==> config.mk <==
export PLATFORM = asap7
export DESIGN_NAME = imem_load_ctrl
export DESIGN_NICKNAME = d
export VERILOG_FILES = /design/src/rtl/imem_load_ctrl_pkg.sv /design/src/rtl/imem_load_ctrl_fetch_pc.sv /design/src/rtl/imem_load_ctrl.sv
export SDC_FILE = /design/constraint.sdc
export NUM_CORES = 1
export LEC_CHECK = 0
export ABC_CLOCK_PERIOD_IN_PS = 550
export BUFFER_PORTS_ARGS = -buffer_cell BUFx2_ASAP7_75t_R
export CAP_MARGIN = 40
export CORE_MARGIN = 2
export CORE_UTILIZATION = 51
export CORNER = TC
export DETAILED_ROUTE_END_ITERATION = 8
export HOLD_SLACK_MARGIN = 8.0
export PLACE_DENSITY = 0.79
export SLEW_MARGIN = 20
export SYNTH_ARGS = -nofsm -noshare
export SYNTH_HDL_FRONTEND = slang
export SYNTH_SLANG_ARGS = --single-unit
==> constraint.sdc <==
# times in ps, capacitances in fF
create_clock -name clk -period 550 [get_ports clk]
set_input_delay 55 -clock clk [delete_from_list [all_inputs] [get_ports clk]]
set_output_delay 55 -clock clk [all_outputs]
set_load 2 [all_outputs]
==> src/rtl/imem_load_ctrl_pkg.sv <==
// Shared definitions for the instruction-memory load/fetch sequencer:
// state encodings, default geometry and the filler opcode used on idle write cycles.
package imem_load_ctrl_pkg;

    typedef enum logic [1:0] {
        ST_IDLE = 2'd0,
        ST_LOAD = 2'd1,
        ST_RUN  = 2'd2,
        ST_HALT = 2'd3
    } imem_state_e;

    localparam int          NUM_WORD_DEF = 16;
    localparam int          PREFETCH_DEF = 4;
    localparam logic [31:0] NOOP         = 32'hFC00_003F;

    function automatic logic pops_allowed(input imem_state_e s);
        return (s == ST_LOAD) || (s == ST_RUN);
    endfunction

endpackage

==> src/rtl/imem_load_ctrl_fetch_pc.sv <==
// Fetch program counter: redirect beats stall/STOP, sequential advance never
// passes the write pointer, and out-of-range redirect targets are flagged.
module imem_fetch_pc
    import imem_load_ctrl_pkg::*;
#(
    parameter int NUM_WORD = NUM_WORD_DEF
) (
    input  logic        clk,
    input  logic        rst_n,
    input  logic        en_i,
    input  logic        stall_i,
    input  logic        mem_stop_i,
    input  logic        redirect_valid_i,
    input  logic [31:0] redirect_addr_i,
    input  logic [31:0] wr_ptr_i,
    output logic [31:0] rd_addr_o,
    output logic        bad_redirect_o,
    output logic        advance_o
);

    localparam logic [31:0] NUM_WORD_U = 32'(NUM_WORD);

    logic [31:0] rd_addr_q, rd_addr_d;
    logic        bad_redirect_q, bad_redirect_d;
    logic [31:0] rd_addr_inc;

    assign rd_addr_inc = rd_addr_q + 32'd1;

    // An advance attempt is any fetch cycle not consumed by a redirect or a hold.
    assign advance_o = en_i & ~redirect_valid_i & ~stall_i & ~mem_stop_i;

    always_comb begin
        rd_addr_d      = rd_addr_q;
        bad_redirect_d = bad_redirect_q;
        if (en_i) begin
            if (redirect_valid_i) begin
                if (redirect_addr_i < NUM_WORD_U) begin
                    rd_addr_d = redirect_addr_i;
                end else begin
                    bad_redirect_d = 1'b1;
                end
            end else if (!(stall_i || mem_stop_i)) begin
                if (rd_addr_inc < wr_ptr_i) begin
                    rd_addr_d = rd_addr_inc;
                end
            end
        end
    end

    always_ff @(posedge clk or negedge rst_n) begin
        if (!rst_n) begin
            rd_addr_q      <= 32'd0;
            bad_redirect_q <= 1'b0;
        end else begin
            rd_addr_q      <= rd_addr_d;
            bad_redirect_q <= bad_redirect_d;
        end
    end

    assign rd_addr_o      = rd_addr_q;
    assign bad_redirect_o = bad_redirect_q;

endmodule

==> src/rtl/imem_load_ctrl.sv <==
// Loads a 16-word instruction memory from a show-ahead FIFO and sequences
// its fetch side once enough words are resident.
//
//  state | meaning
//  IDLE  | waiting for the first FIFO word
//  LOAD  | popping/writing words, fetch not yet enabled
//  RUN   | fetch enabled, loading continues until memory is full
//  HALT  | fetch ran off the top of memory; left only by reset
module imem_load_ctrl
    import imem_load_ctrl_pkg::*;
#(
    parameter int NUM_WORD = NUM_WORD_DEF,
    parameter int PREFETCH = PREFETCH_DEF
) (
    input  logic        clk,
    input  logic        rst_n,
    input  logic        fifo_empty_i,
    input  logic [32:0] fifo_rdata_i,
    output logic        fifo_rd_en_o,
    output logic [31:0] wr_addr_o,
    output logic [32:0] wr_data_o,
    output logic [31:0] rd_addr_o,
    output logic        pc_start_o,
    input  logic        mem_stop_i,
    input  logic        stall_i,
    input  logic        redirect_valid_i,
    input  logic [31:0] redirect_addr_i,
    output logic        load_done_o,
    output logic        bad_redirect_o,
    output logic [1:0]  state_o
);

    localparam logic [31:0] NUM_WORD_U = 32'(NUM_WORD);
    localparam logic [31:0] PREFETCH_U = 32'(PREFETCH);
    localparam logic [31:0] TOP_ADDR   = NUM_WORD_U - 32'd1;

    imem_state_e state_q, state_d;
    logic [31:0] wr_ptr_q, wr_ptr_d;
    logic [31:0] wr_addr_q, wr_addr_d;
    logic [32:0] wr_data_q, wr_data_d;
    logic        pc_start_q, pc_start_d;
    logic        load_done_q, load_done_d;

    logic        mem_full;
    logic        pop;
    logic        fetch_en;
    logic        fetch_advance;

    assign mem_full = (wr_ptr_q == NUM_WORD_U);
    assign pop      = pops_allowed(state_q) & ~fifo_empty_i & (wr_ptr_q < NUM_WORD_U);
    assign fetch_en = (state_q == ST_RUN);

    always_comb begin
        state_d     = state_q;
        wr_ptr_d    = wr_ptr_q;
        wr_addr_d   = wr_addr_q;
        wr_data_d   = {1'b0, NOOP};
        pc_start_d  = pc_start_q;
        load_done_d = load_done_q | mem_full;

        // Words with the valid bit clear are consumed but never written.
        if (pop && fifo_rdata_i[32]) begin
            wr_addr_d = wr_ptr_q;
            wr_data_d = fifo_rdata_i;
            wr_ptr_d  = wr_ptr_q + 32'd1;
        end

        case (state_q)
            ST_IDLE: begin
                if (!fifo_empty_i) begin
                    state_d = ST_LOAD;
                end
            end
            ST_LOAD: begin
                if ((wr_ptr_q >= PREFETCH_U) || (fifo_empty_i && (wr_ptr_q != 32'd0))) begin
                    state_d    = ST_RUN;
                    pc_start_d = 1'b1;
                end
            end
            ST_RUN: begin
                if ((rd_addr_o == TOP_ADDR) && fetch_advance) begin
                    state_d    = ST_HALT;
                    pc_start_d = 1'b0;
                end
            end
            ST_HALT: begin
                state_d = ST_HALT;
            end
            default: begin
                state_d = ST_IDLE;
            end
        endcase
    end

    always_ff @(posedge clk or negedge rst_n) begin
        if (!rst_n) begin
            state_q     <= ST_IDLE;
            wr_ptr_q    <= 32'd0;
            wr_addr_q   <= 32'd0;
            wr_data_q   <= 33'd0;
            pc_start_q  <= 1'b0;
            load_done_q <= 1'b0;
        end else begin
            state_q     <= state_d;
            wr_ptr_q    <= wr_ptr_d;
            wr_addr_q   <= wr_addr_d;
            wr_data_q   <= wr_data_d;
            pc_start_q  <= pc_start_d;
            load_done_q <= load_done_d;
        end
    end

    // Fetch sees the pre-pop write pointer, so a word written this cycle is
    // only fetchable from the next one.
    imem_fetch_pc #(
        .NUM_WORD (NUM_WORD)
    ) u_fetch_pc (
        .clk              (clk),
        .rst_n            (rst_n),
        .en_i             (fetch_en),
        .stall_i          (stall_i),
        .mem_stop_i       (mem_stop_i),
        .redirect_valid_i (redirect_valid_i),
        .redirect_addr_i  (redirect_addr_i),
        .wr_ptr_i         (wr_ptr_q),
        .rd_addr_o        (rd_addr_o),
        .bad_redirect_o   (bad_redirect_o),
        .advance_o        (fetch_advance)
    );

    assign fifo_rd_en_o = pop;
    assign wr_addr_o    = wr_addr_q;
    assign wr_data_o    = wr_data_q;
    assign pc_start_o   = pc_start_q;
    assign load_done_o  = load_done_q;
    assign state_o      = state_q;

endmodule

==> asap7_excerpts/config.mk <==
# From asap7/config.mk (excerpt)
# The design's config.mk overrides what is set with ?=.
export DONT_USE_CELLS          = *x1p*_ASAP7* *xp*_ASAP7*
export DONT_USE_CELLS          += SDF* ICG*
export IO_PLACER_H             ?= M4
export IO_PLACER_V             ?= M5
export PLACE_DENSITY ?= 0.60
export MIN_ROUTING_LAYER       ?= M2
export MIN_CLK_ROUTING_LAYER   ?= M4
export MAX_ROUTING_LAYER       ?= M7
==> asap7_excerpts/tech.lef <==
# From asap7/lef/asap7_tech_1x_201209.lef (excerpt)
LAYER M2
  TYPE ROUTING ;
  DIRECTION HORIZONTAL ;
  WIDTH 0.018 ;
  PITCH 0.045 0.036 ;
END M2
LAYER M3
  TYPE ROUTING ;
  DIRECTION VERTICAL ;
  PITCH 0.036 ;
  WIDTH 0.018 ;
END M3
LAYER M4
  TYPE ROUTING ;
  DIRECTION HORIZONTAL ;
  PITCH 0.048 ;
  WIDTH 0.024 ;
END M4
LAYER M5
  TYPE ROUTING ;
  DIRECTION VERTICAL ;
  PITCH 0.048 ;
  WIDTH 0.024 ;
END M5
LAYER M6
  TYPE ROUTING ;
  DIRECTION HORIZONTAL ;
  PITCH 0.064 ;
  WIDTH 0.032 ;
END M6
LAYER M7
  TYPE ROUTING ;
  DIRECTION VERTICAL ;
  PITCH 0.064 ;
  WIDTH 0.032 ;
  TYPE ROUTING ;
  DIRECTION VERTICAL ;
END M7
# From asap7/lef/asap7sc7p5t_28_R_1x_220121a.lef (excerpt)
SITE asap7sc7p5t
  CLASS CORE ;
  SIZE 0.054 BY 0.270 ;
END asap7sc7p5t
==> asap7_excerpts/setRC.tcl <==
# From asap7/setRC.tcl (excerpt)
# Resistance in kohm and capacitance in fF, per um of wire. Final timing uses extracted values instead.
set_layer_rc -layer M2 -resistance 4.62311E-02 -capacitance 1.84542E-01
set_layer_rc -layer M3 -resistance 3.63251E-02 -capacitance 1.53955E-01
set_layer_rc -layer M4 -resistance 2.03083E-02 -capacitance 1.89434E-01
set_layer_rc -layer M5 -resistance 1.93005E-02 -capacitance 1.71593E-01
set_layer_rc -layer M6 -resistance 1.18619E-02 -capacitance 1.76146E-01
set_layer_rc -layer M7 -resistance 1.25311E-02 -capacitance 1.47030E-01
set_wire_rc -signal -resistance 3.23151E-02 -capacitance 1.73323E-01
set_wire_rc -clock -resistance 5.13971E-02 -capacitance 1.44549E-01
==> asap7_excerpts/cells.lib <==
/* An excerpt, not the whole library; the values are those that the flow read. Cells: for some kinds
   of gate, the type with the most instances after synthesis of run 1. It also covers part of the
   worst setup path after synthesis of run 1. Delay tables are given for some arcs of that path, cut
   to the rows and columns near its slews and loads. Of an arc's conditions, only those that set its
   delay on the path are kept. Units and nominal conditions, the same in each file, are given once.
   Other cells, attributes and tables are omitted. */
/* asap7/lib/NLDM/asap7sc7p5t_AO_RVT_TT_nldm_211120.lib.gz */
library (asap7sc7p5t_AO_RVT_TT_nldm_211120) {
  delay_model : table_lookup;
  capacitive_load_unit (1,ff);
  leakage_power_unit : "1pW";
  time_unit : "1ps";
  voltage_unit : "1V";
  input_threshold_pct_fall : 50;
  input_threshold_pct_rise : 50;
  nom_temperature : 25;
  nom_voltage : 0.7;
  output_threshold_pct_fall : 50;
  output_threshold_pct_rise : 50;
  slew_lower_threshold_pct_fall : 10;
  slew_lower_threshold_pct_rise : 10;
  slew_upper_threshold_pct_fall : 90;
  slew_upper_threshold_pct_rise : 90;
  operating_conditions (PVT_0P7V_25C) {
    process : 1;
    temperature : 25;
    voltage : 0.7;
  }
  lu_table_template (delay_template_7x7_x1) {
    variable_1 : input_net_transition;
    variable_2 : total_output_net_capacitance;
  }
  cell (AO221x1_ASAP7_75t_R) {
    area : 0.1458;
    pin (Y) {
      direction : output;
      function : "(A1 * A2) + (B1 * B2) + (C)";
      max_capacitance : 46.08;
      timing () {
        related_pin : "B2";
        timing_sense : positive_unate;
        timing_type : combinational;
        when : "(A1 * !A2 * B1 * !C)";
        cell_fall (delay_template_7x7_x1) {
          index_1 ("10, 20, 40");
          index_2 ("0.72, 1.44, 2.88");
          values ( \
            "28.7274, 32.323, 38.2752", \
            "31.5795, 35.1808, 41.1322", \
            "37.4511, 41.0643, 47.0071" \
          );
        }
      }
    }
    pin (A1) {
      direction : input;
      capacitance : 0.47191;
      rise_capacitance : 0.464921;
      fall_capacitance : 0.47191;
    }
    pin (A2) {
      direction : input;
      capacitance : 0.437606;
      rise_capacitance : 0.435392;
      fall_capacitance : 0.437606;
    }
    pin (B1) {
      direction : input;
      capacitance : 0.517836;
      rise_capacitance : 0.517645;
      fall_capacitance : 0.517836;
    }
    pin (B2) {
      direction : input;
      capacitance : 0.484954;
      rise_capacitance : 0.484954;
      fall_capacitance : 0.479405;
    }
    pin (C) {
      direction : input;
      capacitance : 0.481658;
      rise_capacitance : 0.475252;
      fall_capacitance : 0.481658;
    }
  }
}
/* asap7/lib/NLDM/asap7sc7p5t_INVBUF_RVT_TT_nldm_220122.lib.gz */
library (asap7sc7p5t_INVBUF_RVT_TT_nldm_211120) {
  lu_table_template (delay_template_7x7_x1) {
    variable_1 : input_net_transition;
    variable_2 : total_output_net_capacitance;
  }
  cell (BUFx4f_ASAP7_75t_R) {
    area : 0.11664;
    pin (Y) {
      direction : output;
      function : "A";
      max_capacitance : 184.32;
      timing () {
        related_pin : "A";
        timing_sense : positive_unate;
        timing_type : combinational;
        cell_fall (delay_template_7x7_x1) {
          index_1 ("20, 40");
          index_2 ("2.88, 5.76");
          values ( \
            "22.941, 25.9408", \
            "29.1482, 32.2832" \
          );
        }
      }
    }
    pin (A) {
      direction : input;
      capacitance : 1.00419;
      rise_capacitance : 1.00419;
      fall_capacitance : 1.00375;
    }
  }
  cell (INVx1_ASAP7_75t_R) {
    area : 0.04374;
    leakage_power () {
      value : 51.1588;
    }
    pin (Y) {
      direction : output;
      function : "!A";
      max_capacitance : 46.08;
    }
    pin (A) {
      direction : input;
      capacitance : 0.619928;
      rise_capacitance : 0.619928;
      fall_capacitance : 0.619647;
    }
  }
}
/* asap7/lib/NLDM/asap7sc7p5t_OA_RVT_TT_nldm_211120.lib.gz */
library (asap7sc7p5t_OA_RVT_TT_nldm_211120) {
  lu_table_template (delay_template_7x7_x1) {
    variable_1 : input_net_transition;
    variable_2 : total_output_net_capacitance;
  }
  cell (OAI21x1_ASAP7_75t_R) {
    area : 0.11664;
    pin (Y) {
      direction : output;
      function : "(!A1 * !A2) + (!B)";
      max_capacitance : 46.08;
      timing () {
        related_pin : "B";
        timing_sense : negative_unate;
        timing_type : combinational;
        when : "(!A1 * A2)";
        cell_rise (delay_template_7x7_x1) {
          index_1 ("10, 20, 40");
          index_2 ("0.72, 1.44, 2.88");
          values ( \
            "7.60253, 9.22537, 12.1412", \
            "10.0604, 12.2765, 15.8883", \
            "13.3827, 16.5399, 21.5145" \
          );
        }
      }
    }
    pin (A1) {
      direction : input;
      capacitance : 1.1124;
      rise_capacitance : 1.1124;
      fall_capacitance : 1.09705;
    }
    pin (A2) {
      direction : input;
      capacitance : 0.952497;
      rise_capacitance : 0.952497;
      fall_capacitance : 0.952422;
    }
    pin (B) {
      direction : input;
      capacitance : 1.25069;
      rise_capacitance : 1.24855;
      fall_capacitance : 1.25069;
    }
  }
}
/* asap7/lib/NLDM/asap7sc7p5t_SEQ_RVT_TT_nldm_220123.lib */
library (asap7sc7p5t_SEQ_RVT_TT_nldm_220123) {
  cell (DFFASRHQNx1_ASAP7_75t_R) {
    area : 0.37908;
    leakage_power () {
      value : 288.555;
    }
    pin (QN) {
      direction : output;
      function : "IQN";
      max_capacitance : 46.08;
    }
    pin (CLK) {
      direction : input;
      capacitance : 0.462899;
      rise_capacitance : 0.462899;
      fall_capacitance : 0.461096;
    }
    pin (D) {
      direction : input;
      capacitance : 0.561679;
      rise_capacitance : 0.561679;
      fall_capacitance : 0.558755;
    }
    pin (RESETN) {
      direction : input;
      capacitance : 0.73979;
      rise_capacitance : 0.73979;
      fall_capacitance : 0.737324;
    }
    pin (SETN) {
      direction : input;
      capacitance : 1.07945;
      rise_capacitance : 1.07724;
      fall_capacitance : 1.07945;
    }
    ff (IQN,IQNN) {
      clear : "!SETN";
      clocked_on : "CLK";
      next_state : "!D";
      preset : "!RESETN";
    }
  }
}
/* asap7/lib/NLDM/asap7sc7p5t_SIMPLE_RVT_TT_nldm_211120.lib.gz */
library (asap7sc7p5t_SIMPLE_RVT_TT_nldm_211120) {
  lu_table_template (delay_template_7x7_x1) {
    variable_1 : input_net_transition;
    variable_2 : total_output_net_capacitance;
  }
  cell (AND2x2_ASAP7_75t_R) {
    area : 0.08748;
    leakage_power () {
      value : 149.786;
    }
    pin (Y) {
      direction : output;
      function : "(A * B)";
      max_capacitance : 92.16;
    }
    pin (A) {
      direction : input;
      capacitance : 0.483326;
      rise_capacitance : 0.483326;
      fall_capacitance : 0.470103;
    }
    pin (B) {
      direction : input;
      capacitance : 0.526322;
      rise_capacitance : 0.526025;
      fall_capacitance : 0.526322;
    }
  }
  cell (OR4x2_ASAP7_75t_R) {
    area : 0.11664;
    pin (Y) {
      direction : output;
      function : "(A) + (B) + (C) + (D)";
      max_capacitance : 92.16;
      timing () {
        related_pin : "A";
        timing_sense : positive_unate;
        timing_type : combinational;
        cell_fall (delay_template_7x7_x1) {
          index_1 ("20, 40, 80");
          index_2 ("2.88, 5.76");
          values ( \
            "48.3726, 55.7825", \
            "53.9506, 61.3299", \
            "64.7534, 72.1486" \
          );
        }
      }
    }
    pin (A) {
      direction : input;
      capacitance : 0.594252;
      rise_capacitance : 0.594252;
      fall_capacitance : 0.593237;
    }
    pin (B) {
      direction : input;
      capacitance : 0.551577;
      rise_capacitance : 0.539858;
      fall_capacitance : 0.551577;
    }
    pin (C) {
      direction : input;
      capacitance : 0.548324;
      rise_capacitance : 0.536945;
      fall_capacitance : 0.548324;
    }
    pin (D) {
      direction : input;
      capacitance : 0.565738;
      rise_capacitance : 0.553435;
      fall_capacitance : 0.565738;
    }
  }
}
## After elaboration in Yosys (flattened, before gate mapping)

Cells that the tools add are included.

- $lt $le $gt $ge: 4
- Mux-type cells: 12
- Equal/unequal tests: 10
- Add/sub/neg operators: 2
- Reductions and logical operators: 14
- Bitwise logic cells: 11

Operators with widths:

| kind | count |
|---|---|
| $mux W32 | 4 |
| $add A32 B1 Y32 const B | 2 |
| $lt A32 B5 Y1 const B | 2 |
| $mux W33 | 1 |
| $eq A32 B4 Y1 const B | 1 |
| $eq A32 B5 Y1 const B | 1 |
| $ge A32 B3 Y1 const B | 1 |
| $lt A32 B32 Y1 | 1 |
| $reduce_bool A32 Y1 | 1 |
| $reduce_and A3 Y1 | 3 |
| $pmux W2 S4 | 1 |
| $mux W2 | 3 |
| $ne A2 B2 Y1 const B | 3 |
| $and A1 B1 Y1 | 5 |
| $not A1 Y1 | 5 |
| $eq A2 B2 Y1 const B | 2 |
| $ne A2 B1 Y1 const B | 2 |
| $reduce_and A4 Y1 | 1 |
| $reduce_bool A2 Y1 | 2 |
| $logic_and A1 B1 Y1 | 3 |
| $logic_or A1 B1 Y1 | 3 |
| $eq A2 B1 Y1 const B | 1 |
| $logic_not A2 Y1 | 1 |
| $mux W1 | 2 |
| 2 further kinds | 2 |

- Register bits: 134

## Logic depth before layout (Yosys ltp)

Gate-level depths: netlist of run 1.

- Depth in word-level cells: 7
- Gate-level depth with buffers: 16
- Gate-level depth less buffers: 11

## Hierarchy

From an unflattened synthesis of run 1, not the netlist that was laid out.

- Cell total of the unflattened synthesis: 837
- Area, all modules: 113.418 um2

Modules (own cells, without submodules):

| module | cells each | area each (um2) | instances |
|---|---|---|---|
| imem_load_ctrl | 366 | 56.789 | 1 |
| imem_fetch_pc | 471 | 56.629 | 1 |

## Least setup slack after synthesis of run 1

No wires, ideal clock.

- Path type: register -> register
- Start: register u_fetch_pc.rd_addr_q[3], in the netlist u_fetch_pc.rd_addr_o[3]
- End: register u_fetch_pc.rd_addr_q[13], in the netlist u_fetch_pc.rd_addr_o[13]
- Clock period less this slack: 543.0 ps
- Path slack: 7.0 ps
- Stages on the path, launching flop included: 15
- Arrival time: 515.2 ps
- Data required time: 522.2 ps
- Path buffers: 3
- Setup time: 27.8 ps
- Cells stage by stage: DFFASRHQNx1 -> OR4x2 -> OR4x1 -> BUFx6f -> OR3x1 -> BUFx6f -> OA211x2 -> MAJx2 -> MAJx2 -> OA211x2 -> OR3x1 -> OA21x2 -> BUFx4f -> AO221x1 -> OAI21x1

- Longest elaborated chain between the ends: 4

Ends and longest elaborated chain:

| item | line | RTL |
|---|---|---|
| from (decl) | imem_load_ctrl_fetch_pc.sv:23 | `logic [31:0] rd_addr_q, rd_addr_d;` |
| from (signal assigned) | imem_load_ctrl_fetch_pc.sv:55 | `rd_addr_q <= rd_addr_d;` |
| $add A32 B1 Y32 (*) | imem_load_ctrl_fetch_pc.sv:27 | `assign rd_addr_inc = rd_addr_q + 32'd1;` |
| $lt A32 B32 Y1 or $mux W32 (tied branches) | imem_load_ctrl_fetch_pc.sv:43 | `if (rd_addr_inc < wr_ptr_i) begin` |
| $reduce_bool A2 Y1 (no source line) or $mux W32 (tied branches) | -- |  |
| $reduce_and A4 Y1 (no source line) or $mux W32 (tied branches) | -- |  |

Mark *: on every way between the ends. The rest lies on a longest branch, timed or not. The select of a mux whose other input is x is not followed.
A chain may end at the register's enable or synchronous reset.

## Worst setup path in the final report of run 1

- Start: register u_fetch_pc.rd_addr_q[4], in the netlist u_fetch_pc.rd_addr_o[4]
- End: register u_fetch_pc.rd_addr_q[15], in the netlist u_fetch_pc.rd_addr_o[15]

The elaborated chain is that of the path after synthesis.

## The excerpt's cells in the synthesized netlist of run 1

Instances and area:

| library cell | count | area of all instances (um2) |
|---|---|---|
| INVx1 | 139 | 6.080 |
| DFFASRHQNx1 | 134 | 50.797 |
| AND2x2 | 52 | 4.549 |
| OAI21x1 | 20 | 2.333 |
| AO221x1 | 10 | 1.458 |
| BUFx4f | 2 | 0.233 |
| OR4x2 | 1 | 0.117 |
| types not in the excerpt (34) | 385 | 40.824 |
| total | 743 | 106.390 |

## Cell delays on the worst setup path before layout of run 1

No wires, ideal clock.

- Path type: register -> register
- Launch clock arrival: 0.0 ps

Arc by arc:

| library cell | arc | edge in and out | slew at the input (ps) | fanout | output load (fF) | arc delay (ps) | arrival at the output (ps) |
|---|---|---|---|---|---|---|---|
| DFFASRHQNx1 | CLK->QN | rise->fall | 0.0 | 7 | 4.61 | 73.6 | 73.6 |
| OR4x2 | A->Y | fall->fall | 49.2 | 6 | 4.52 | 60.6 | 134.2 |
| OR4x1 | D->Y | fall->fall | 28.6 | 1 | 1.20 | 43.7 | 177.9 |
| BUFx6f | A->Y | fall->fall | 18.0 | 7 | 5.65 | 22.7 | 200.6 |
| OR3x1 | A->Y | fall->fall | 11.2 | 1 | 1.20 | 29.5 | 230.2 |
| BUFx6f | A->Y | fall->fall | 15.5 | 9 | 6.98 | 22.7 | 252.9 |
| OA211x2 | B->Y | fall->fall | 12.7 | 2 | 1.53 | 38.0 | 290.8 |
| MAJx2 | C->Y | fall->fall | 15.9 | 1 | 0.96 | 29.2 | 320.1 |
| MAJx2 | C->Y | fall->fall | 11.2 | 1 | 0.52 | 26.8 | 346.9 |
| OA211x2 | A2->Y | fall->fall | 9.5 | 1 | 0.55 | 30.3 | 377.2 |
| OR3x1 | C->Y | fall->fall | 12.5 | 2 | 1.41 | 33.1 | 410.3 |
| OA21x2 | A1->Y | fall->fall | 16.7 | 6 | 5.83 | 36.1 | 446.4 |
| BUFx4f | A->Y | fall->fall | 25.7 | 10 | 5.59 | 27.6 | 474.0 |
| AO221x1 | B2->Y | fall->fall | 14.4 | 1 | 1.25 | 32.6 | 506.6 |
| OAI21x1 | B->Y | fall->rise | 15.8 | 1 | 0.56 | 8.6 | 515.2 |

- Arrival time: 515.2 ps
- Data required time: 522.2 ps
- Path slack: 7.0 ps

==> results of run 1 <==
layout make-up:
class / count / area, um2 / area share [%]
Sequential cell: 134 / 50.8 / 36.2
Multi-Input combinational cell: 431 / 46.0 / 32.8
Timing Repair Buffer: 289 / 22.5 / 16.1
Inverter: 139 / 6.08 / 4.34
Tie cell: 134 / 5.86 / 4.18
Clock buffer: 18 / 3.44 / 2.45
Tap cell: 104 / 3.03 / 2.16
Clock inverter: 14 / 2.51 / 1.79
stage by stage:
| stage | hold slack [ps] | cell area (um2) | instances | setup slack, ps |
|---|---|---|---|---|
| floorplan | 33.8 | 112 | 876 | 6.96 |
| global placement | 60.9 | 128 | 1151 | 24.7 |
| detailed placement | 61.0 | 128 | 1151 | 20.6 |
| CTS | 8.01 | 138 | 1243 | 13.0 |
| global route | 8.23 | 140 | 1263 | 5.16 |
| finish | 11.3 | 140 | 1263 | 12.5 |
report_power, final:
group | switching [mW] | internal [mW] | leakage, nW
clock network | 0.137 | 0.145 | 6.87
registers | 0.0323 | 0.248 | 21.1
logic | 0.228 | 0.222 | 79.2
state kept, by name, summed over array words and instances (netlist names):
signal / flops
wr_data_o: 33
u_fetch_pc.rd_addr_o: 32
wr_addr_o: 32
state_o: 2
pc_start_o: 1
wr_ptr_q: 32
u_fetch_pc.bad_redirect_o: 1
load_done_o: 1
worst reg2reg max path: stages (launching register included):
cell,delay [ps]
DFFASRHQNx1,61
OR4x2,49
OR4x1,46
BUFx3,29
NOR3x1,27
XNOR2x2,47
MAJx2,32
MAJx2,27
OA211x2,31
OR3x1,35
AO211x2,35
NAND2x2,32
BUFx6f,34
AO22x2,30
repair_timing:
action                                  in CTS  in global routing
endpoints found under the setup margin       0                  9
gates resized for setup                      0                  1
hold buffers                                60                 18
hold endpoints to repair                    37                 40
how the worst max path moves through the flow:
stage	startpoint	slack [ps]	depth (start not counted)	end
after floorplan	u_fetch_pc.rd_addr_o[3]	7	14	u_fetch_pc.rd_addr_o[13]
after global placement	u_fetch_pc.rd_addr_o[6]	25	12	u_fetch_pc.rd_addr_o[15]
after detailed placement	u_fetch_pc.rd_addr_o[6]	21	12	u_fetch_pc.rd_addr_o[15]
after CTS	u_fetch_pc.rd_addr_o[4]	13	12	u_fetch_pc.rd_addr_o[15]
after global routing	u_fetch_pc.rd_addr_o[4]	5	13	u_fetch_pc.rd_addr_o[11]
final	u_fetch_pc.rd_addr_o[4]	12	13	u_fetch_pc.rd_addr_o[15]
cell families (layout without fill, tap and decap cells):
family / after synthesis / in the layout / synth area share, %
AND/OR/NAND/NOR: 234 / 234 / 20.6
buffers and inverters: 177 / 460 / 9.00
flip-flops: 134 / 134 / 47.7
adder cells (fa/ha/maj): 5 / 5 / 0.617
other: 1 / 134 / 0.0411
AO/OA/AOI/OAI: 163 / 163 / 17.7
XOR/XNOR: 29 / 29 / 4.39
cell usage in the layout (no fill, tap or decap), types with 3 or more instances in the layout:
master / n
TIEHIx1: 134
AO32x1: 3
NAND2x1: 17
OR3x1: 15
BUFx2: 251
AND2x2: 52
AND3x1: 47
OA211x2: 7
BUFx10: 16
AO22x1: 13
AOI22x1: 7
OA21x2: 25
AND4x1: 15
BUFx3: 31
XNOR2x2: 24
AO21x1: 46
DFFASRHQNx1: 134
XOR2x2: 4
OR2x2: 27
OAI21x1: 20
OR4x1: 17
BUFx6f: 5
NOR3x1: 4
AND5x1: 9
AO22x2: 10
AO221x1: 10
OR5x1: 5
INVx1: 139
NOR2x1: 21
AOI21x1: 14
CKINVDCx6p67: 4
INVx3: 4
MAJx2: 5
routing by layer:
metal	vias up	track usage [%]
M1	3153	-
M2	4611	20.4
M3	687	18.7
M4	113	3.15
M5	0	3.16
M6	0	0
M7	-	0
==> impl_metrics.env, run 1 <==
export IMPL_rows=52
export IMPL_synth_area_leaders="DFFASRHQNx1, INVx1, AND2x2, AND3x1, AO21x1"
export IMPL_seq_area_frac_synth_pct=47.7
export IMPL_worstSetupPathType="reg -> reg"
export IMPL_hold_path_depth=3
export IMPL_peakVddDrop_mv=2.57
export IMPL_n_antenna_cell=0
export IMPL_ios=174
export IMPL_highest_layer="M5"
export IMPL_dp_hpwl_mm=2.01
export IMPL_synth_common_cells="INVx1, DFFASRHQNx1, AND2x2"
export IMPL_ys_types=41
export IMPL_grt_usage_pct=9.26
export IMPL_reg2regPathDepth=13
export IMPL_crit_buf_inv=2
export IMPL_syn_to_final_growth_pct=31.8
export IMPL_vias=8564
export IMPL_routedWlPerCell_um=2.14
export IMPL_wl_mm=2.70
export IMPL_nFillCells=1024
export IMPL_powerDensity_mw_per_mm2=7210
export IMPL_wl_m4_um=328
export IMPL_synthArstFlopShare_pct=100
export IMPL_fin_util_pct=69.5
export IMPL_die_area_um2=340
export IMPL_rsz0062_at_grt="false"
export IMPL_critPathMostFrequentCell="MAJx2"
export IMPL_fmax_ghz=1.86
export IMPL_cp_slowest_cell="DFFASRHQNx1"
export IMPL_crit_fanout=13
export IMPL_clockRootBuffer="BUFx4"
export IMPL_hp_class="in -> reg"
export IMPL_regToRegSetupSlack_ps=12
export IMPL_crit_required_ps=615
export IMPL_grt_pass1_wl_mm=4.08
export IMPL_syn_area_um2=106
export IMPL_h_tree_depth=4
export IMPL_start_util_pct=52.8
export IMPL_core_area_um2=202
export IMPL_period_share_pct=97.7
export IMPL_hold_viol_final=0
export IMPL_yosysTopAreaCell="DFFASRHQNx1"
export IMPL_fp_dieW_um=18.4
export IMPL_relSlewSlack_pct=54.3
export IMPL_status="complete, no violations"
export IMPL_rr_startpoint="u_fetch_pc.rd_addr_o[4]"
export IMPL_drc=0
export IMPL_synth_ff_type="DFFASRHQNx1"
export IMPL_worstHoldEndpoint="u_fetch_pc.rd_addr_o[19]"
export IMPL_hold_start="redirect_addr_i[19]"
export IMPL_cts_tree="done"
export IMPL_grt_overflow_total=0
export IMPL_wl_m3_mm=1.31
export IMPL_ant_nets=0
export IMPL_synth_area_per_cell_um2=0.143
export IMPL_vias_per_cell=6.78
export IMPL_clk_pin_slew_ps=17
export IMPL_netlist_area_leader_share_pct=47.7
export IMPL_worstMarginPinSlew_ps=146
export IMPL_first_global_vias=7683
export IMPL_path_cells="OR4x2 -> OR4x1 -> BUFx3 -> NOR3x1 -> XNOR2x2 -> MAJx2 -> MAJx2 -> OA211x2 -> OR3x1 -> AO211x2 -> NAND2x2 -> BUFx6f -> AO22x2"
export IMPL_cts_buffer_depth=2
export IMPL_ys_ff_latch=134
export IMPL_drv_slew=0
export IMPL_leakage_nw=107
export IMPL_end_kind="flop"
export IMPL_drt_iter0_drc=221
export IMPL_clock_sinks=134
export IMPL_syn_inst=743
export IMPL_worstReg2RegEnd="u_fetch_pc.rd_addr_o[15]"
export IMPL_slowest_delay_ps=61
export IMPL_grt_max_degree=102
export IMPL_finalSetupTns_ps=0
export IMPL_drv_cap=0
export IMPL_portBuffers=173
export IMPL_fin_skew_ps=6.33
export IMPL_nNetsFinal=1217
export IMPL_die_y_um=18.4
export IMPL_insertion_delay_ps=86
export IMPL_firstDrtPassIters=4
export IMPL_crit_family="simple AND/OR/NAND/NOR gates"
export IMPL_cp_start_kind="flop"
export IMPL_drive_gt1_share_pct=41.8
export IMPL_setup_viol=0
export IMPL_period_minus_slack_ps=538
export IMPL_cts_setup_buffers=0
export IMPL_yosysMostFrequentCell="INVx1"
export IMPL_yosysWarnings=1
export IMPL_critPathArrivalTime_ps=603
export IMPL_p_total_mw=1.01
export IMPL_gp_congestion=0.590
export IMPL_wl_m2_um=925
export IMPL_cts_buffers=17
No activity file was read; power rests on OpenSTA's default activity.
==> run 2: changes to the inputs <==
--- a/config.mk
+++ b/config.mk
@@ -5,11 +5,12 @@
 export SDC_FILE = /design/constraint.sdc
 export NUM_CORES = 1
 export LEC_CHECK = 0
+export ABC_AREA = 1
 export ABC_CLOCK_PERIOD_IN_PS = 550
 export BUFFER_PORTS_ARGS = -buffer_cell BUFx2_ASAP7_75t_R
 export CAP_MARGIN = 40
 export CORE_MARGIN = 2
-export CORE_UTILIZATION = 51
+export CORE_UTILIZATION = 52
 export CORNER = TC
 export DETAILED_ROUTE_END_ITERATION = 8
 export HOLD_SLACK_MARGIN = 8.0
@@ -17,4 +18,7 @@
 export SLEW_MARGIN = 20
 export SYNTH_ARGS = -nofsm -noshare
 export SYNTH_HDL_FRONTEND = slang
+export SYNTH_HIERARCHICAL = 1
+export SYNTH_MINIMUM_KEEP_SIZE = 0
 export SYNTH_SLANG_ARGS = --single-unit
+export TNS_END_PERCENT = 10
==> impl_metrics.env, run 2 <==
export IMPL_status="complete, but fails checks"
export IMPL_violations="slew limit"
export IMPL_fmax_ghz=1.89
export IMPL_hold_start="fifo_rdata_i[3]"
export IMPL_vias=9857
export IMPL_ys_types=34
export IMPL_worstSetupPathType="reg -> reg"
export IMPL_clockRootBuffer="BUFx4"
export IMPL_peakVddDrop_mv=2.66
export IMPL_n_antenna_cell=0
export IMPL_first_global_vias=9220
export IMPL_cp_slowest_cell="DFFASRHQNx1"
export IMPL_wl_m4_um=335
export IMPL_synth_common_cells="INVx1, NAND2x1, DFFASRHQNx1"
export IMPL_core_area_um2=248
export IMPL_regArea_um2=50.8
export IMPL_ant_nets=0
export IMPL_synthArstFlopShare_pct=100
export IMPL_rr_startpoint="u_fetch_pc/rd_addr_o[0]"
export IMPL_drv_cap=0
export IMPL_powerDensity_mw_per_mm2=7640
export IMPL_crit_required_ps=614
export IMPL_crit_buf_inv=1
export IMPL_cp_start_kind="flop"
export IMPL_critPathArrivalTime_ps=594
export IMPL_crit_family="simple AND/OR/NAND/NOR gates"
export IMPL_netlist_area_leader_share_pct=38.6
export IMPL_wl_m2_mm=1.10
export IMPL_grt_pass1_wl_mm=4.89
export IMPL_multi_input_area_um2=68.1
export IMPL_wl_mm=3.21
export IMPL_leakage_nw=121
export IMPL_ys_ff_latch=134
export IMPL_end_kind="flop"
export IMPL_fp_dieW_um=19.9
export IMPL_h_tree_depth=4
export IMPL_setup_viol=0
export IMPL_gp_congestion=0.611
export IMPL_vias_per_cell=6.45
export IMPL_rows=58
export IMPL_grt_usage_pct=9.74
export IMPL_drt_iter0_drc=219
export IMPL_syn_to_final_growth_pct=24.3
export IMPL_worst_hold_slack_ps=14.5
export IMPL_layout_common_cells="BUFx2, INVx1, NAND2x1"
export IMPL_path_cells="NOR2x2 -> NAND2x2 -> NOR2x2 -> NAND2x2 -> NOR2x2 -> NAND2x1 -> XOR2x2 -> OAI21x1 -> NOR2x2 -> NAND3x2 -> NOR2x1 -> NAND2x1 -> NAND2x1 -> OAI21x1 -> BUFx6f -> NAND3x1 -> NAND2x1"
export IMPL_startpoint="u_fetch_pc/rd_addr_o[0]"
export IMPL_rsz0062_at_grt="false"
export IMPL_clk_pin_slew_ps=17
export IMPL_seq_area_frac_synth_pct=38.6
export IMPL_final_common_cell="BUFx2"
export IMPL_die_y_um=19.9
export IMPL_syn_area_um2=132
export IMPL_slowest_delay_ps=75
export IMPL_grt_overflow_total=0
export IMPL_synth_ff_type="DFFASRHQNx1"
export IMPL_insertion_delay_ps=86
export IMPL_synth_area_leaders="DFFASRHQNx1, NAND2x1, NOR2x1, INVx1, OAI21x1"
export IMPL_nFillCells=1295
export IMPL_drv_slew=94
export IMPL_firstDrtPassIters=4
export IMPL_fin_skew_ps=6.53
export IMPL_cts_buffers=17
export IMPL_cts_resized=0
export IMPL_yosysTopAreaCell="DFFASRHQNx1"
export IMPL_worstMarginPinSlew_ps=543
export IMPL_cts_buffer_depth=2
export IMPL_relSlewSlack_pct=-69.6
export IMPL_routedWlPerCell_um=2.10
export IMPL_die_area_um2=397
export IMPL_wl_m3_mm=1.61
export IMPL_hold_viol_final=0
export IMPL_hp_class="in -> reg"
export IMPL_drive_gt1_share_pct=28.3
export IMPL_cts_tree="done"
export IMPL_synth_area_per_cell_um2=0.128
export IMPL_period_share_pct=96.3
export IMPL_largest_reg_flops=33
export IMPL_finalSetupTns_ps=0
export IMPL_yosysWarnings=33
export IMPL_grt_max_degree=135
export IMPL_ios=174
export IMPL_nNetsFinal=1470
export IMPL_start_util_pct=53.2
export IMPL_portBuffers=173
export IMPL_clock_sinks=134
export IMPL_dp_hpwl_mm=2.47
export IMPL_yosysMostFrequentCell="INVx1"
export IMPL_crit_fanout=16
export IMPL_drc=0
export IMPL_syn_inst=1027
export IMPL_period_minus_slack_ps=530
## run 2: repair_timing
item                       in CTS  in global routing
hold endpoints to repair       52                  1
setup endpoints to repair       0                 11
hold buffers                   56                  1
setup buffers                   0                  2
## run 2: power breakdown
group          total [mW]  leakage [nW]  switching [mW]  internal [mW]
sequential          0.294          22.5          0.0363          0.258
clock               0.307          7.71           0.151          0.155
combinational       0.650          91.0           0.405          0.244
## run 2: kinds of logic after synthesis
kind of cell             count (synthesis)  share of synthesized area, %
AND/OR/NAND/NOR                        448                          34.8
XOR/XNOR                                24                          2.92
other                                    2                        0.0664
AO/OA/AOI/OAI                          161                          13.4
buffers and inverters                  253                          9.70
adder cells (fa/ha/maj)                  5                         0.498
flip-flops                             134                          38.6
## run 2: final cells by class
type	count	share of cell area, %
clock buffers	18	2.18
clock inverters	14	1.94
inverters	224	6.09
multi-input cells	638	41.6
flip-flops and latches	134	31.0
well taps	116	2.07
tie cells	134	3.58
repair buffers	250	11.6
## run 2: final timing paths
| path | depth (start not counted) | slack [ps] | to |
|---|---|---|---|
| worst max-delay path | 17 | 20 | u_fetch_pc/rd_addr_o[22] |
| worst min-delay path | 3 | 15 | wr_data_o[3] |
| worst max register to register | 17 | 20 | u_fetch_pc/rd_addr_o[22] |
| worst min register to register | 1 | 55 | u_fetch_pc/bad_redirect_o |
| max in group asynchronous | 4 | 350 | wr_ptr_q[7] |
| min in group asynchronous | 4 | 21 | u_fetch_pc/rd_addr_o[23] |
## run 2: metrics by stage
stage	setup slack [ps]	area, um2	instances	total power [mW]	util (%)
4_1_cts	22.1	164	1525	1.25	66.0
2_1_floorplan	59.3	138	1159	0.811	-
3_5_place_dp	20.4	153	1437	0.935	61.6
6_report	20.4	164	1528	1.25	66.1
5_1_grt	3.50	164	1528	1.29	66.1
3_3_place_gp	33.8	153	1437	0.929	61.6
## run 2: tightest hold or removal path, delay by kind of cell
family	cells	cell delay (ps)
simple gates	1	28
buf+inv	2	32
## run 2: metal layers
layer	GRT usage, %	up-vias
M7	0	-
M6	0	0
M5	3.02	2
M4	2.24	124
M3	20.7	648
M2	21.4	5336
M1	-	3747
==> run 3: changes to the inputs <==
--- a/config.mk
+++ b/config.mk
@@ -9,9 +9,11 @@
 export ABC_CLOCK_PERIOD_IN_PS = 550
 export BUFFER_PORTS_ARGS = -buffer_cell BUFx2_ASAP7_75t_R
 export CAP_MARGIN = 40
+export CORE_ASPECT_RATIO = 1.25
 export CORE_MARGIN = 2
 export CORE_UTILIZATION = 52
 export CORNER = TC
+export CTS_CLUSTER_DIAMETER = 15
 export DETAILED_ROUTE_END_ITERATION = 8
 export HOLD_SLACK_MARGIN = 8.0
 export PLACE_DENSITY = 0.79
==> impl_metrics.env, run 3 (same netlist as run 2, synthesis figures left out) <==
export IMPL_status="complete, no violations"
export IMPL_cp_start_kind="flop"
export IMPL_grt_pass1_wl_mm=4.85
export IMPL_clock_sinks=134
export IMPL_vias_per_cell=6.40
export IMPL_leakage_nw=120
export IMPL_portBuffers=173
export IMPL_finalSetupTns_ps=0
export IMPL_firstDrtPassIters=4
export IMPL_nFillCells=1250
export IMPL_crit_required_ps=614
export IMPL_syn_to_final_growth_pct=23.0
export IMPL_hold_viol_final=0
export IMPL_clk_pin_slew_ps=16
export IMPL_start_util_pct=53.1
export IMPL_nNetsFinal=1466
export IMPL_fin_cells=1538
export IMPL_clockRootBuffer="BUFx4"
export IMPL_grt_usage_pct=9.50
export IMPL_drc=0
export IMPL_fin_skew_ps=5.96
export IMPL_peakVddDrop_mv=2.23
export IMPL_timing_final_ws_setup_ps=17.6
export IMPL_routedWlPerCell_um=2.03
export IMPL_post_place_ws_ps=15.4
export IMPL_post_dp_cell_area_um2=153
export IMPL_fp_dieW_um=18.2
export IMPL_startpoint="u_fetch_pc/rd_addr_o[1]"
export IMPL_reg2regPathDepth=17
export IMPL_ios=174
export IMPL_rows=65
export IMPL_cts_buffer_depth=2
export IMPL_vias=9837
export IMPL_die_y_um=21.8
export IMPL_cts_buffers=17
export IMPL_critPathCapture="u_fetch_pc/rd_addr_o[4]"
export IMPL_p_total_mw=1.23
export IMPL_drive_gt1_share_pct=28.1
export IMPL_worstMarginPinSlew_ps=243
export IMPL_rr_startpoint="u_fetch_pc/rd_addr_o[1]"
export IMPL_layout_common_cells="BUFx2, INVx1, NAND2x1"
export IMPL_worstSetupPathType="reg -> reg"
export IMPL_worst_hold_slack_ps=9.12
export IMPL_first_global_vias=9157
export IMPL_drt_iter0_drc=164
export IMPL_regToRegSetupSlack_ps=18
export IMPL_core_area_um2=248
export IMPL_period_minus_slack_ps=532
export IMPL_die_area_um2=397
export IMPL_hp_class="in -> async"
export IMPL_relSlewSlack_pct=23.9
export IMPL_largest_reg_flops=33
export IMPL_grt_max_degree=88
export IMPL_drv_cap=0
export IMPL_insertion_delay_ps=86
export IMPL_drv_slew=0
export IMPL_grt_overflow_total=0
export IMPL_fin_util_pct=65.3
export IMPL_period_share_pct=96.8
export IMPL_n_antenna_cell=0
export IMPL_setup_viol=0
export IMPL_powerDensity_mw_per_mm2=7560
export IMPL_gp_congestion=0.566
export IMPL_dp_hpwl_mm=2.44
export IMPL_final_common_cell="BUFx2"
export IMPL_ant_nets=0
export IMPL_h_tree_depth=4
export IMPL_worstReg2RegEnd="u_fetch_pc/rd_addr_o[4]"
export IMPL_end_kind="flop"
export IMPL_critPathArrivalTime_ps=597
export IMPL_fmax_ghz=1.88
export IMPL_crit_fanout=32
export IMPL_wl_mm=3.12
export IMPL_placed_cells=1449
export IMPL_cts_tree="done"
export IMPL_fin_area_um2=162
export IMPL_rsz0062_at_grt="false"
run 3: cell count changes in the layout (fill, tap and decap cells not counted), moves of 2 or more:
cell,before,now
INVx6,1,5
CKINVDCx5p33,3,0
INVx8,3,0
CKINVDCx6p67,2,0
INVx3,0,2
run 3: how the worst min path moves through the flow:
stage,startpoint,slack [ps],cells past startpoint,to
global route,fifo_rdata_i[4],11,3,wr_data_o[4]
floorplan,rst_n,34,0,load_done_o
detailed placement,u_fetch_pc/bad_redirect_o,57,1,u_fetch_pc/bad_redirect_o
CTS,fifo_rdata_i[31],11,3,wr_data_o[31]
global placement,u_fetch_pc/bad_redirect_o,57,1,u_fetch_pc/bad_redirect_o
finish,rst_n,9,2,wr_addr_o[27]
run 3: timing repair:
item,4_1_cts,5_1_grt
gates resized for setup,0,0
endpoints found under the setup margin,0,14
hold endpoints to repair,38,0
hold buffers,55,0
setup buffers,0,2
run 3: area by class of cell:
class | instances | area, um2 | area share (%)
flip-flops and latches | 134 | 50.8 | 31.3
well taps | 130 | 3.79 | 2.34
clock inverters | 11 | 1.11 | 0.684
inverters | 224 | 9.97 | 6.15
clock buffers | 21 | 4.02 | 2.48
repair buffers | 246 | 18.5 | 11.4
multi-input cells | 638 | 68.1 | 42.0
tie cells | 134 | 5.86 | 3.62
run 3: critical path, cell delays in order (launching register included):
cell	delay, ps
DFFASRHQNx1	70
NOR2x2	23
NAND2x2	31
NOR2x2	33
NAND2x2	32
NOR2x2	29
NAND2x1	23
XOR2x2	35
OAI21x1	20
NOR2x2	21
NAND3x2	25
NOR2x1	20
NAND2x1	16
NAND2x1	11
OAI21x1	14
BUFx6f	39
NAND3x1	21
NAND2x1	16
run 3: layer usage:
metal | track usage, % | wire length (um) | share of wire [%]
M7 | 0 | 0 | 0
M6 | 0 | 0 | 0
M5 | 1.83 | 54 | 1.7
M4 | 3.73 | 430 | 14
M3 | 19.3 | 1540 | 49
M2 | 21.4 | 1090 | 35
run 3: power breakdown:
group	internal, mW	switching, mW	total (mW)
Sequential	0.258	0.0345	0.293
Clock	0.162	0.129	0.291
Combinational	0.241	0.402	0.642
